### src/rtl/mac_feeder.sv
// mac_feeder: sequences A-row/B-column term pairs into a signed 8-bit MAC and
// writes each 32-bit dot product to C memory in row-major order.
`default_nettype none

module mac_feeder #(
  parameter int DIM_W   = 4,
  parameter int ADDR_W  = 8,
  parameter int TIMEOUT = 16
) (
  input  logic                clk_i,
  input  logic                rstn_i,
  input  logic                start_i,
  input  logic [DIM_W-1:0]    dim_m_i,
  input  logic [DIM_W-1:0]    dim_k_i,
  input  logic [DIM_W-1:0]    dim_n_i,
  output logic                busy_o,
  output logic                done_o,
  output logic                err_o,
  output logic                a_rd_o,
  output logic [ADDR_W-1:0]   a_addr_o,
  input  logic signed [7:0]   a_data_i,
  output logic                b_rd_o,
  output logic [ADDR_W-1:0]   b_addr_o,
  input  logic signed [7:0]   b_data_i,
  output logic                dsp_enable_o,
  output logic                clear_o,
  output logic                dsp_valid_o,
  output logic signed [7:0]   dsp_input_o,
  output logic signed [7:0]   dsp_weight_o,
  input  logic signed [31:0]  dsp_output_i,
  input  logic                dsp_valid_i,
  output logic                c_we_o,
  output logic [ADDR_W-1:0]   c_addr_o,
  output logic signed [31:0]  c_data_o
);

  localparam int PROD_W = 2 * DIM_W;
  localparam int CNT_W  = $clog2(TIMEOUT + 1);

  typedef enum logic [2:0] {
    S_IDLE  = 3'd0,
    S_FEED  = 3'd1,
    S_TAIL  = 3'd2,
    S_WAIT  = 3'd3,
    S_WRITE = 3'd4,
    S_DONE  = 3'd5
  } state_t;

  state_t             state_q, state_d;
  logic [DIM_W-1:0]   dim_m_q, dim_m_d;
  logic [DIM_W-1:0]   dim_k_q, dim_k_d;
  logic [DIM_W-1:0]   dim_n_q, dim_n_d;
  logic [DIM_W-1:0]   i_q, i_d;
  logic [DIM_W-1:0]   j_q, j_d;
  logic [DIM_W-1:0]   k_q, k_d;
  logic [CNT_W-1:0]   wait_cnt_q, wait_cnt_d;
  logic               err_q, err_d;
  logic               tmo_q, tmo_d;
  logic               term_q, term_d;

  logic [PROD_W-1:0]  a_prod, b_prod, c_prod;

  always_ff @(posedge clk_i or negedge rstn_i) begin
    if (!rstn_i) begin
      state_q    <= S_IDLE;
      dim_m_q    <= '0;
      dim_k_q    <= '0;
      dim_n_q    <= '0;
      i_q        <= '0;
      j_q        <= '0;
      k_q        <= '0;
      wait_cnt_q <= '0;
      err_q      <= 1'b0;
      tmo_q      <= 1'b0;
      term_q     <= 1'b0;
    end else begin
      state_q    <= state_d;
      dim_m_q    <= dim_m_d;
      dim_k_q    <= dim_k_d;
      dim_n_q    <= dim_n_d;
      i_q        <= i_d;
      j_q        <= j_d;
      k_q        <= k_d;
      wait_cnt_q <= wait_cnt_d;
      err_q      <= err_d;
      tmo_q      <= tmo_d;
      term_q     <= term_d;
    end
  end

  always_comb begin
    state_d    = state_q;
    dim_m_d    = dim_m_q;
    dim_k_d    = dim_k_q;
    dim_n_d    = dim_n_q;
    i_d        = i_q;
    j_d        = j_q;
    k_d        = k_q;
    wait_cnt_d = wait_cnt_q;
    err_d      = err_q;
    tmo_d      = tmo_q;
    // Memory data for a FEED read appears on the following cycle.
    term_d     = (state_q == S_FEED);

    case (state_q)
      S_IDLE: begin
        if (start_i) begin
          dim_m_d = dim_m_i;
          dim_k_d = dim_k_i;
          dim_n_d = dim_n_i;
          i_d     = '0;
          j_d     = '0;
          k_d     = '0;
          err_d   = 1'b0;
          tmo_d   = 1'b0;
          if (dim_m_i == '0 || dim_k_i == '0 || dim_n_i == '0) begin
            state_d = S_DONE;
          end else begin
            state_d = S_FEED;
          end
        end
      end
      S_FEED: begin
        if (k_q == dim_k_q - DIM_W'(1)) begin
          state_d = S_TAIL;
        end else begin
          k_d = k_q + DIM_W'(1);
        end
      end
      S_TAIL: begin
        wait_cnt_d = '0;
        state_d    = S_WAIT;
      end
      S_WAIT: begin
        if (dsp_valid_i) begin
          tmo_d   = 1'b0;
          state_d = S_WRITE;
        end else if (wait_cnt_q == CNT_W'(TIMEOUT - 1)) begin
          err_d   = 1'b1;
          tmo_d   = 1'b1;
          state_d = S_WRITE;
        end else begin
          wait_cnt_d = wait_cnt_q + CNT_W'(1);
        end
      end
      S_WRITE: begin
        k_d   = '0;
        tmo_d = 1'b0;
        if (j_q == dim_n_q - DIM_W'(1)) begin
          j_d = '0;
          if (i_q == dim_m_q - DIM_W'(1)) begin
            state_d = S_DONE;
          end else begin
            i_d     = i_q + DIM_W'(1);
            state_d = S_FEED;
          end
        end else begin
          j_d     = j_q + DIM_W'(1);
          state_d = S_FEED;
        end
      end
      S_DONE: begin
        state_d = S_IDLE;
      end
      default: begin
        state_d = S_IDLE;
      end
    endcase
  end

  assign a_prod = PROD_W'(i_q) * PROD_W'(dim_k_q) + PROD_W'(k_q);
  assign b_prod = PROD_W'(k_q) * PROD_W'(dim_n_q) + PROD_W'(j_q);
  assign c_prod = PROD_W'(i_q) * PROD_W'(dim_n_q) + PROD_W'(j_q);

  assign busy_o       = (state_q != S_IDLE);
  assign done_o       = (state_q == S_DONE);
  assign err_o        = err_q;
  assign dsp_enable_o = busy_o;

  assign a_rd_o       = (state_q == S_FEED);
  assign b_rd_o       = (state_q == S_FEED);
  assign a_addr_o     = a_rd_o ? ADDR_W'(a_prod) : '0;
  assign b_addr_o     = b_rd_o ? ADDR_W'(b_prod) : '0;
  assign clear_o      = (state_q == S_FEED) && (k_q == '0);
  assign dsp_valid_o  = (state_q == S_TAIL);
  assign dsp_input_o  = term_q ? a_data_i : 8'sd0;
  assign dsp_weight_o = term_q ? b_data_i : 8'sd0;

  assign c_we_o       = (state_q == S_WRITE);
  assign c_addr_o     = c_we_o ? ADDR_W'(c_prod) : '0;
  assign c_data_o     = (c_we_o && !tmo_q) ? dsp_output_i : 32'sd0;

endmodule

`default_nettype wire

### config.mk
export PLATFORM = ihp-sg13g2
export DESIGN_NAME = mac_feeder
export DESIGN_NICKNAME = d
export VERILOG_FILES = /design/src/rtl/mac_feeder.sv
export SDC_FILE = /design/constraint.sdc
export NUM_CORES = 1
export LEC_CHECK = 0
export BUFFER_PORTS_ARGS = -buffer_cell sg13g2_buf_2
export CAP_MARGIN = 10
export CELL_PAD_IN_SITES_DETAIL_PLACEMENT = 0
export CELL_PAD_IN_SITES_GLOBAL_PLACEMENT = 1
export CORE_MARGIN = 17
export CORE_UTILIZATION = 41
export DETAILED_ROUTE_END_ITERATION = 8
export GPL_TIMING_DRIVEN = 0
export MAX_ROUTING_LAYER = Metal4
export PLACE_DENSITY = 0.87
export SLEW_MARGIN = 20
export SYNTH_ARGS = -nofsm -noshare
export SYNTH_HDL_FRONTEND = slang
export SYNTH_SLANG_ARGS = --single-unit
export TNS_END_PERCENT = 10
### constraint.sdc
create_clock -name clk_i -period 2 [get_ports clk_i]
set_input_delay 0.2 -clock clk_i [delete_from_list [all_inputs] [get_ports clk_i]]
set_output_delay 0.2 -clock clk_i [all_outputs]
set_load 0.01 [all_outputs]
# Yosys cells after proc, flatten, opt, wreduce, memory -nomap -nowiden
# Index checks and enable logic that the tools add are counted.
# totals
register_bits,35
output_inout_bits,81
elab_cells,97
inputBits,64
# classes
n_eq_ne,18
n_reduce_logical,24
mux,31
add_sub_neg,10
mul,3
# ops
op,n
2-to-1 mux 8 bit,5
2-to-1 mux 32 bit,1
adder 8 x 4 -> 8 bit,3
multiplier 4 x 4 -> 8 bit,3
2-to-1 mux 3 bit,7
2-to-1 mux 4 bit,5
zero test 4 bit,4
one-hot mux 4 bit (2 select lines),2
one-hot mux 3 bit (5 select lines),1
"adder 4 x 1 -> 4 bit, second input constant",3
== test 4 bit,3
"!= test 2 bit, second input constant",6
one-hot mux 4 bit (3 select lines),1
AND reduction 3 bit,4
"subtractor 4 x 1 -> 4 bit, second input constant",3
2-to-1 mux 5 bit,2
one-hot mux 5 bit (2 select lines),1
nonzero test 3 bit,3
AND reduction 4 bit,2
"== test 3 x 2 -> 1 bit, second input constant",2
"== test 3 bit, second input constant",2
nonzero test 2 bit,3
"adder 5 x 1 -> 5 bit, second input constant",1
"== test 5 x 4 -> 1 bit, second input constant",1
11 further kinds,18

# Logic depth before layout (Yosys ltp)
# Gate-level depths: netlist (run 1).
# logic_depth
word_depth,6
depth_mapped,13
mapped_depth_nobuf,9

# Least setup slack after synthesis (run 1)
# OpenSTA, ideal clock, no wires.
# synth_timing
path_type,reg2out
startpoint,register i_q[2]
endpoint,output a_addr_o[7]
t_arrival_ns,1.556
required_ns,1.800
path_slack_ns,0.244
stages_incl_launch_ff,11
n_path_buf,1
cell_sequence,dfrbpq_1 > buf_16 > xnor2_1 > a221oi_1 > nand4_1 > a221oi_1 > or3_1 > and4_1 > a22oi_1 > nand3_1 > and4_1
# synth_via
elab_chain_cells,3
# synth_rtl
element,line,source
from (decl),53,"logic [DIM_W-1:0] i_q, i_d;"
from (signal assigned),81,i_q <= i_d;
multiplier 4 x 4 -> 8 bit,171,assign a_prod = PROD_W'(i_q) * PROD_W'(dim_k_q) + PROD_W'(k_q);
adder 8 x 4 -> 8 bit,171,
2-to-1 mux 8 bit,182,assign a_addr_o = a_rd_o ? ADDR_W'(a_prod) : '0;
to (decl),20,"output logic [ADDR_W-1:0] a_addr_o,"
# Every way passes these cells.

# Final worst setup path (run 1)
# Same ends and word-level chain as after synthesis.

==> impl_metrics.tcl, run 1 <==
set metrics [dict create \
    status "finished with violations" \
    violations "negative setup slack" \
    yosysWarnings 1 \
    wl_metal4_um 1130 \
    hold_path_class "input port to flop" \
    io_pins 145 \
    slew_headroom_pct 89.7 \
    crit_buf_inv 3 \
    hold_viol_final 0 \
    via_count 5952 \
    fmax_mhz 466 \
    crit_required_ns 1.80 \
    crit_path_top_delay_cell "a221oi_1" \
    hold_start "dim_k_i[0]" \
    grt_max_degree 9 \
    insertedDiodeCount 0 \
    yosysMostFrequentCell "and2_1" \
    leakage_nw 601 \
    fin_crit_sh_pct 107 \
    drv_fanout 0 \
    drc 0 \
    syn_to_final_growth_pct 36.6 \
    grt_pass1_wl_um 38000 \
    wl_metal2_um 13300 \
    fin_worst_skew_ns 0.00558 \
    slew_violations 0 \
    worstPathArrival_ns 1.95 \
    wirelength_um 25000 \
    fp.dieH_um 177 \
    cts_tree "built" \
    synthesis.area_mm2 0.00843 \
    cp_top_family "simple AND/OR/NAND/NOR gates" \
    drtPass1Iterations 4 \
    multi_input_area_mm2 0.00602 \
    first_iter_violations 397 \
    grt_overflow 0 \
    finalSetupViolations 14 \
    place_area_mm2 0.0101 \
    synthCells 718 \
    seq_area_mm2 0.00173 \
    drtAntennaViolNets 0 \
    cp_cell_sequence "buf_16, xnor2_1, a221oi_1, nand4_1, a221oi_1, buf_2, nand3b_1, and4_1, a22oi_1, nand3_1, and4_1, buf_2" \
    final_nets 1052 \
    synth_area_leader_cell "dfrbpq_1" \
    p_per_area_mw_per_mm2 572 \
    die_area_mm2 0.0315 \
    core_mm2 0.0200 \
    synth_seq_area_share_pct 20.3 \
    critPathLaunchType "flop" \
    synth_top_cell_area_share_pct 20.3 \
    ir_drop_uv 15600 \
    r2r_start "dim_n_q[1]$_DFFE_PN0P_" \
    synth.distinct_cells 31 \
    start_util_pct 42.1 \
    wl_metal3_um 10600 \
    clk_path_buf_depth 2 \
    nWellTaps 0 \
    syn_nets 782 \
    crit_fanout 7 \
    synth.area.top_cells "dfrbpq_1 (20%), and2_1 (8.4%), xnor2_1 (7.6%), o21ai_1 (6.9%), nand2_1 (6.2%)" \
    slowest_delay_ns 0.24 \
    insertion_delay_ns 0.17 \
    cp-startpoint "i_q[2]$_DFFE_PN0P_" \
    syn_area_per_cell_um2 11.7 \
    drive_above_1_share_pct 25.6 \
    period_minus_slack_ns 2.15 \
    numPortBuffers 144 \
    power_mw 6.58 \
    timing.final.ws_setup_ns -0.146 \
    synth_common_cells "and2_1 (78), nand2_1 (72), nor2_1 (70)" \
    viasPerCell 6.01 \
    gp_congestion 0.645 \
    first_global_vias 5720 \
    ys_ff_latch 35 \
    tightest_slew_ns 0.258 \
    cts_max_level 3 \
    n_fill_cell 1195 \
    place_hpwl_um 19300 \
    cts_root_buffer "buf_8" \
    cts.reportedPaths.clkPinSlew_ns 0.03 \
    end_kind "output pin" \
    cts_sinks 35 \
    fp.dieW_um 177 \
    wl_per_cell_um 25.2 \
    row_count 37 \
    cts_buffers 9 \
    critPathKind "flop to output pin" \
    final_area_mm2 0.0115 \
    globalRouteTotalUtil_pct 14.3 \
    maxCapViolCount 0 \
    rsz0062_at_grt "yes" \
    synth_ff_type "dfrbpq_1" \
    antenna_found_initial 0 \
]
path summary, 6_finish.rpt:
kind	endpoint	slack, ns	cells past startpoint
setup / recovery	a_addr_o[7]	-0.15	12
hold / removal	dim_k_q[0]$_DFFE_PN0P_	0.22	2
setup reg to reg	i_q[3]$_DFFE_PN0P_	0.13	13
hold reg to reg	wait_cnt_q[4]$_DFFE_PN0P_	0.28	2
max in group asynchronous	dim_n_q[1]$_DFFE_PN0P_	0.95	4
min in group asynchronous	k_q[0]$_DFFE_PN0P_	0.45	2
flip-flops by register name, summed over array words and instances (netlist names):
signal / flops
err_o: 1
i_q: 4
dim_n_q: 4
wait_cnt_q: 5
k_q: 4
tmo_q: 1
dim_m_q: 4
j_q: 4
dim_k_q: 4
term_q: 1
state_q: 3
cell type report:
type	instances	area share [%]
buffer	61	6.21
timing repair buffer	265	23.1
multi-input combinational	590	52.3
clock inverter	5	0.236
inverter	26	1.32
clock buffer	9	1.84
sequential	35	15.0
layout by cell type (no fill, tap or decap), drive strengths merged:
| cell type | synthesis | final |
|---|---|---|
| dfrbpq | 35 | 35 |
| and4 | 7 | 7 |
| buf | 67 | 335 |
| a21o | 17 | 17 |
| xnor2 | 44 | 44 |
| nand3 | 21 | 21 |
| and3 | 6 | 6 |
| nor4 | 8 | 8 |
| xor2 | 17 | 17 |
| or2 | 7 | 7 |
| or4 | 1 | 1 |
| nand2b | 19 | 19 |
| a21oi | 42 | 42 |
| a22oi | 15 | 15 |
| a221oi | 13 | 13 |
| nor2 | 70 | 70 |
| nand3b | 15 | 15 |
| or3 | 5 | 5 |
| nor3 | 26 | 26 |
| o21ai | 64 | 64 |
| nor2b | 6 | 6 |
| and2 | 78 | 78 |
| nand2 | 74 | 74 |
| nand4 | 15 | 15 |
| inv | 26 | 31 |
| mux2 | 20 | 20 |
cells by family after synthesis:
family / share of synthesized area [%]
AO/OA/AOI/OAI: 18.1
buffers and inverters: 9.04
flip-flops: 20.3
XOR/XNOR: 10.5
multiplexers: 4.31
AND/OR/NAND/NOR: 37.7
worst register-to-register path, stage by stage, from the launching register on:
cell and delay, ns:
dfrbpq_2 0.20, buf_8 0.09, buf_4 0.10, buf_8 0.09, buf_8 0.08, buf_2 0.09, nor4_1 0.16, nand2b_1 0.09
a21oi_1 0.22, a21oi_1 0.11, nand2b_1 0.17, nor3_1 0.14, xor2_1 0.13, and2_1 0.10
per-stage QoR:
step	TNS [ns]	util, %	hold slack [ns]	worst slack (ns)	instances
4_1_cts	-0.477	56.9	0.213	-0.0696	988
2_1_floorplan	0	-	0.251	0.244	718
5_1_grt	-3.26	57.5	0.207	-0.280	991
3_5_place_dp	-4.77	50.7	0.270	-0.452	917
6_report	-1.03	57.5	0.223	-0.146	991
3_3_place_gp	-0.148	48.7	0.264	-0.0506	862
power by group:
part | switching [mW] | internal [mW]
Clock | 0.231 | 0.338
Sequential | 0.125 | 1.30
Combinational | 2.38 | 2.21
timing repair:
item	CTS	global route
setup endpoints to repair	29	47
hold buffers	0	0
pin swaps	51	16
gates resized for setup	116	22
setup buffers	61	6
routing by layer:
metal / vias up / track usage, % / part of all wire [%]
Metal5: - / - / 0
Metal3: 202 / 15.7 / 42
Metal1: 3011 / - / -
Metal4: 0 / 0.286 / 4.5
Metal2: 2739 / 26.7 / 53
No activity file was read; power rests on OpenSTA's default activity.
==> run 2: changes to the inputs <==
--- a/config.mk
+++ b/config.mk
@@ -9,6 +9,7 @@
 export CAP_MARGIN = 10
 export CELL_PAD_IN_SITES_DETAIL_PLACEMENT = 0
 export CELL_PAD_IN_SITES_GLOBAL_PLACEMENT = 1
+export CORE_ASPECT_RATIO = 1.75
 export CORE_MARGIN = 17
 export CORE_UTILIZATION = 41
 export DETAILED_ROUTE_END_ITERATION = 8
==> run 2 against run 1 <==
Against the previous run:
- the run still ends with negative setup slack unresolved
- sequential share of layout area shrank 0.61 points
- worst hold slack is essentially flat
- sequential power is essentially flat
- clock-buffer cell count is the same
- setup slack gained 0.032 ns
- non-clock buffer count grew 15
- critical path type unchanged
- largest power group unchanged
- highest routed layer unchanged
==> impl_metrics.tcl, run 2 (synthesized netlist as in run 1, its figures left out) <==
set metrics [dict create \
    status "finished with violations" \
    violations "negative setup slack" \
    fin_crit_sh_pct 106 \
    cts.reportedPaths.clkPinSlew_ns 0.03 \
    top_layer_used "Metal4" \
    critPathLaunchType "flop" \
    tns_ns -0.608 \
    drive_above_1_share_pct 27.4 \
    layout_common_cells "buf_2 (166), buf_1 (119), and2_1 (75)" \
    hold_viol_final 0 \
    endpoint "a_addr_o[7]" \
    final_nets 1067 \
    largest_reg_flops 5 \
    first_global_vias 5767 \
    slew_headroom_pct 89.1 \
    r2r_setup_slack_ns 0.19 \
    leakage_nw 588 \
    crit_fanout 8 \
    slew_violations 0 \
    dp_cells 918 \
    cts_max_level 3 \
    insertion_delay_ns 0.18 \
    drv_fanout 0 \
    antenna_found_initial 0 \
    fmax_mhz 473 \
    cp_cell_sequence "buf_8, buf_8, nand2_2, buf_1, a21oi_1, a21oi_1, nand4_1, buf_2, buf_8, mux2_1, and4_1, a22oi_1, nand3_1, and4_1, buf_2" \
    final_util_pct 59.9 \
    grt_pass1_wl_um 39100 \
    place_area_mm2 0.0101 \
    gp_congestion 0.804 \
    worstPathArrival_ns 1.91 \
    drtAntennaViolNets 0 \
    crit_path_top_delay_cell "dfrbpq_1" \
    critPathKind "flop to output pin" \
    globalRouteTotalUtil_pct 14.7 \
    wl_metal2_um 13500 \
    cts_sinks 35 \
    viasPerCell 6.06 \
    syn_to_final_growth_pct 42.1 \
    numPortBuffers 144 \
    nWellTaps 0 \
    path_depth 15 \
    die_area_mm2 0.0318 \
    crit_top_cell "buf_8" \
    final_area_mm2 0.0120 \
    holdBufCountCts 0 \
    row_count 49 \
    place_hpwl_um 20600 \
    power_mw 6.90 \
    grt_max_degree 9 \
    wl_metal3_um 10300 \
    grt_overflow 0 \
    fin_cells 1006 \
    end_kind "output pin" \
    first_iter_violations 412 \
    final_common_cell "buf_2" \
    cts_tree "built" \
    cts_buffers 9 \
    insertedDiodeCount 0 \
    regToRegEndpoint "i_q[3]$_DFFE_PN0P_" \
    tightest_slew_ns 0.274 \
    drc 0 \
    via_count 6101 \
    cp-startpoint "i_q[1]$_DFFE_PN0P_" \
    timing.final.ws_setup_ns -0.114 \
    fp.dieH_um 224 \
    regMostFlops "wait_cnt_q" \
    p_per_area_mw_per_mm2 576 \
    wl_metal4_um 2560 \
    finalSetupViolations 11 \
    start_util_pct 42.1 \
    clk_path_buf_depth 2 \
    wl_per_cell_um 26.2 \
    rsz0062_at_grt "yes" \
    drtPass1Iterations 4 \
    io_pins 145 \
    ir_drop_uv 10700 \
    cp_top_family "buffers and inverters" \
    r2r_start "dim_n_q[3]$_DFFE_PN0P_" \
    cts_root_buffer "buf_8" \
    crit_buf_inv 6 \
    n_fill_cell 1138 \
    wirelength_um 26300 \
    fp.dieW_um 142 \
    maxCapViolCount 0 \
    crit_required_ns 1.80 \
    period_minus_slack_ns 2.11 \
    core_mm2 0.0200 \
    r2r_cells 13 \
    slowest_delay_ns 0.18 \
    fin_worst_skew_ns 0.00679 \
    hold_path_class "input port to flop" \
]
run 2: changes by cell type in the layout (fill, tap and decap cells not counted), sizes merged:
cell	change
buf	+15
run 2: report_power, final:
part           total (mW)  switching (mW)  internal (mW)
sequential           1.42           0.119           1.30
combinational        4.91            2.47           2.44
clock               0.572           0.234          0.338
run 2: what timing repair did:
action                                  4_1_cts  5_1_grt
pin swaps                                    49       36
gates resized for setup                     139       42
hold endpoints to repair                      0        0
setup buffers                                44       34
endpoints found under the setup margin       26       46
run 2: layout make-up:
type                            count  area [um^2]  share of cell area (%)
Clock buffer                        9          212                    1.77
Multi-Input combinational cell    590         6090                    50.9
Sequential cell                    35         1720                    14.4
Inverter                           26          154                    1.29
Clock inverter                      5         27.2                   0.227
Buffer                             63          865                    7.23
Timing Repair Buffer              278         2900                    24.2
run 2: metal layers:
layer / vias to the layer above / GRT usage (%)
Metal1: 3036 / -
Metal2: 2747 / 27.7
Metal3: 318 / 14.7
Metal4: 0 / 1.57
Metal5: - / -
run 2: how the worst min path moves through the flow:
stage / cells past startpoint / slack (ns) / to / start
after CTS: 2 / 0.21 / dim_m_q[2]$_DFFE_PN0P_ / dim_m_i[2]
after detailed placement: 2 / 0.27 / wait_cnt_q[4]$_DFFE_PN0P_ / wait_cnt_q[4]$_DFFE_PN0P_
after global routing: 2 / 0.21 / dim_m_q[2]$_DFFE_PN0P_ / dim_m_i[2]
final: 2 / 0.22 / dim_m_q[2]$_DFFE_PN0P_ / dim_m_i[2]
after global placement: 2 / 0.26 / wait_cnt_q[4]$_DFFE_PN0P_ / wait_cnt_q[4]$_DFFE_PN0P_
after floorplan: 2 / 0.25 / wait_cnt_q[4]$_DFFE_PN0P_ / wait_cnt_q[4]$_DFFE_PN0P_
run 2: metrics by stage:
stage	hold slack, ns	setup slack (ns)
after floorplan	0.251	0.244
after global placement	0.260	-0.0650
after detailed placement	0.271	-0.556
after CTS	0.214	-0.0621
after global routing	0.209	-0.238
final	0.223	-0.114
==> run 3: changes to the inputs <==
--- a/config.mk
+++ b/config.mk
@@ -5,13 +5,14 @@
 export SDC_FILE = /design/constraint.sdc
 export NUM_CORES = 1
 export LEC_CHECK = 0
+export ABC_AREA = 1
 export BUFFER_PORTS_ARGS = -buffer_cell sg13g2_buf_2
 export CAP_MARGIN = 10
 export CELL_PAD_IN_SITES_DETAIL_PLACEMENT = 0
 export CELL_PAD_IN_SITES_GLOBAL_PLACEMENT = 1
 export CORE_ASPECT_RATIO = 1.75
 export CORE_MARGIN = 17
-export CORE_UTILIZATION = 41
+export CORE_UTILIZATION = 39
 export DETAILED_ROUTE_END_ITERATION = 8
 export GPL_TIMING_DRIVEN = 0
 export MAX_ROUTING_LAYER = Metal4
==> run 3 against run 2 <==
Against the previous run:
- the run still ends with negative setup slack unresolved
- combinational power is 22% lower
- core utilization is 4.3 points lower
- sequential share of layout area is 2.5 points higher
==> impl_metrics.tcl, run 3 <==
set metrics [dict create \
    holdBufCountCts 0 \
    synth_top_cell_area_share_pct 23.4 \
    core_mm2 0.0183 \
    hold_viol_final 0 \
    critPathLaunchType "flop" \
    fp.dieW_um 138 \
    insertion_delay_ns 0.17 \
    nWellTaps 0 \
    regToRegEndpoint "dim_m_q[0]$_DFFE_PN0P_" \
    ys_ff_latch 35 \
    yosysMostFrequentCell "nand2_1" \
    grt_overflow 0 \
    r2r_start "dim_n_q[1]$_DFFE_PN0P_" \
    grt_pass1_wl_um 30500 \
    largest_reg_flops 5 \
    post-place-ws_ns -0.300 \
    synth.area.top_cells "dfrbpq_1 (23%), nand2_1 (11%), xnor2_1 (9.9%), inv_1 (7.7%), nor2_1 (6.5%)" \
    synth_area_leader_cell "dfrbpq_1" \
    synthesis.area_mm2 0.00732 \
    via_count 4763 \
    n_fill_cell 1109 \
    finalSetupViolations 14 \
    first_global_vias 4473 \
    drtAntennaViolNets 0 \
    wl_per_cell_um 21.9 \
    fmax_mhz 455 \
    worstPathArrival_ns 2.00 \
    place_hpwl_um 15900 \
    start_util_pct 39.9 \
    clk_path_buf_depth 2 \
    syn_area_per_cell_um2 11.4 \
    row_count 47 \
    io_pins 145 \
    syn_to_final_growth_pct 39.2 \
    dp_cells 813 \
    final_util_pct 55.6 \
    fin_crit_sh_pct 110 \
    layout_common_cells "buf_2 (151), buf_1 (111), inv_1 (103)" \
    cts_sinks 35 \
    cts.reportedPaths.clkPinSlew_ns 0.03 \
    end_kind "output pin" \
    tightest_slew_ns 0.298 \
    die_area_mm2 0.0296 \
    final_common_cell "buf_2" \
    fin_worst_skew_ns 0.00258 \
    slew_headroom_pct 88.1 \
    numPortBuffers 144 \
    antenna_found_initial 0 \
    cts_buffers 9 \
    viasPerCell 5.20 \
    maxCapViolCount 0 \
    gp_congestion 0.755 \
    slew_violations 0 \
    status "finished with violations" \
    cts_tree "built" \
    drtPass1Iterations 4 \
    drive_above_1_share_pct 30.1 \
    leakage_nw 566 \
    grt_max_degree 9 \
    power_mw 5.84 \
    violations "negative setup slack" \
    rsz0062_at_grt "yes" \
    drc 0 \
    crit_required_ns 1.80 \
    syn_nets 708 \
    crit_fanout 8 \
    hold_path_end "dim_k_q[0]$_DFFE_PN0P_" \
    first_iter_violations 286 \
    insertedDiodeCount 0 \
    hold_start "dim_k_i[0]" \
    synthCells 644 \
    cts_root_buffer "buf_8" \
    timing.final.ws_setup_ns -0.197 \
    hold_path_class "input port to flop" \
    drv_fanout 0 \
    synth_common_cells "nand2_1 (106), inv_1 (103), nor2_1 (66)" \
    synth.distinct_cells 32 \
    p_per_area_mw_per_mm2 573 \
    r2r_cells 16 \
    fp.dieH_um 215 \
    holdPathStages 3 \
    period_minus_slack_ns 2.20 \
    regMostFlops "wait_cnt_q" \
    globalRouteTotalUtil_pct 12.8 \
    critPathKind "flop to output pin" \
    r2r_setup_slack_ns 0.12 \
    yosysWarnings 1 \
    ir_drop_uv 6180 \
    synth_seq_area_share_pct 23.4 \
    synth_ff_type "dfrbpq_1" \
    wirelength_um 20100 \
    cts_max_level 3 \
    final_nets 977 \
    fin_cells 916 \
]
run 3: cell count changes after synthesis, moves of 11 or more:
cell	previous run	this run
inv_1	26	103
and2_1	78	9
nor2b_1	6	48
o21ai_1	64	26
nand2_1	72	106
buf_1	40	11
buf_2	22	3
nand2_2	2	20
a21o_1	17	2
a221oi_1	13	0
nand3b_1	15	2
mux2_1	20	8
nand4_1	15	3
a22oi_1	15	4
run 3: power by group:
part	switching [mW]	total [mW]	internal [mW]
sequential	0.139	1.47	1.33
combinational	1.99	3.83	1.84
clock	0.204	0.542	0.337
total	2.33	5.84	3.51
run 3: area by class of cell:
cell class / count / area, um^2 / area share (%)
Buffer: 26 / 363 / 3.56
Inverter: 103 / 570 / 5.59
Clock buffer: 9 / 212 / 2.08
Sequential cell: 35 / 1730 / 16.9
Timing Repair Buffer: 261 / 2470 / 24.3
Clock inverter: 5 / 27.2 / 0.267
Multi-Input combinational cell: 477 / 4820 / 47.3
run 3: metrics by stage:
stage	hold slack [ns]	instance area (um^2)	setup TNS (ns)
2_1_floorplan	0.266	7320	0
3_3_place_gp	0.277	8630	-0.198
3_5_place_dp	0.284	8810	-5.15
4_1_cts	0.188	9930	-1.59
5_1_grt	0.185	10200	-4.11
6_report	0.197	10200	-1.83
run 3: worst max path at each step:
stage	endpoint	cells past startpoint	from
2_1_floorplan	b_addr_o[7]	17	dim_n_q[2]$_DFFE_PN0P_
3_3_place_gp	dim_n_q[1]$_DFFE_PN0P_	10	state_q[1]$_DFFE_PN0P_
3_5_place_dp	c_addr_o[6]	20	i_q[1]$_DFFE_PN0P_
4_1_cts	b_addr_o[7]	18	dim_n_q[3]$_DFFE_PN0P_
5_1_grt	a_addr_o[6]	20	i_q[1]$_DFFE_PN0P_
6_report	a_addr_o[7]	18	i_q[1]$_DFFE_PN0P_
run 3: logic make-up after synthesis:
kind of cell	Yosys count	share of synthesized area [%]
flip-flops	35	23.4
AND/OR/NAND/NOR	326	37.5
multiplexers	8	1.98
AO/OA/AOI/OAI	70	9.09
XOR/XNOR	73	14.5
buffers and inverters	132	13.6
run 3: worst max-delay path, stage by stage, from the launching register on:
cell	delay [ns]
dfrbpq_2	0.19
buf_8	0.08
buf_16	0.07
nand2_2	0.05
xnor2_1	0.14
buf_1	0.10
buf_1	0.06
buf_1	0.06
buf_1	0.07
nor2_1	0.08
a21oi_2	0.05
nor2b_1	0.12
xor2_1	0.17
xor2_1	0.16
nand3_1	0.14
nand2_2	0.06
nand2_2	0.07
a21oi_2	0.06
buf_2	0.09
run 3: layer usage:
layer   vias up  GRT usage (%)  wire length [um]
Metal1     2548              -                 -
Metal3      132           11.3              7220
Metal4        0          0.355              1010
Metal2     2083           27.3             11900
Metal5        -              -                 0
run 3: what timing repair did:
action,in CTS,in global routing
setup buffers,77,20
endpoints found under the setup margin,55,54
gates resized for setup,71,34
pin swaps,45,39
gates cloned,0,0
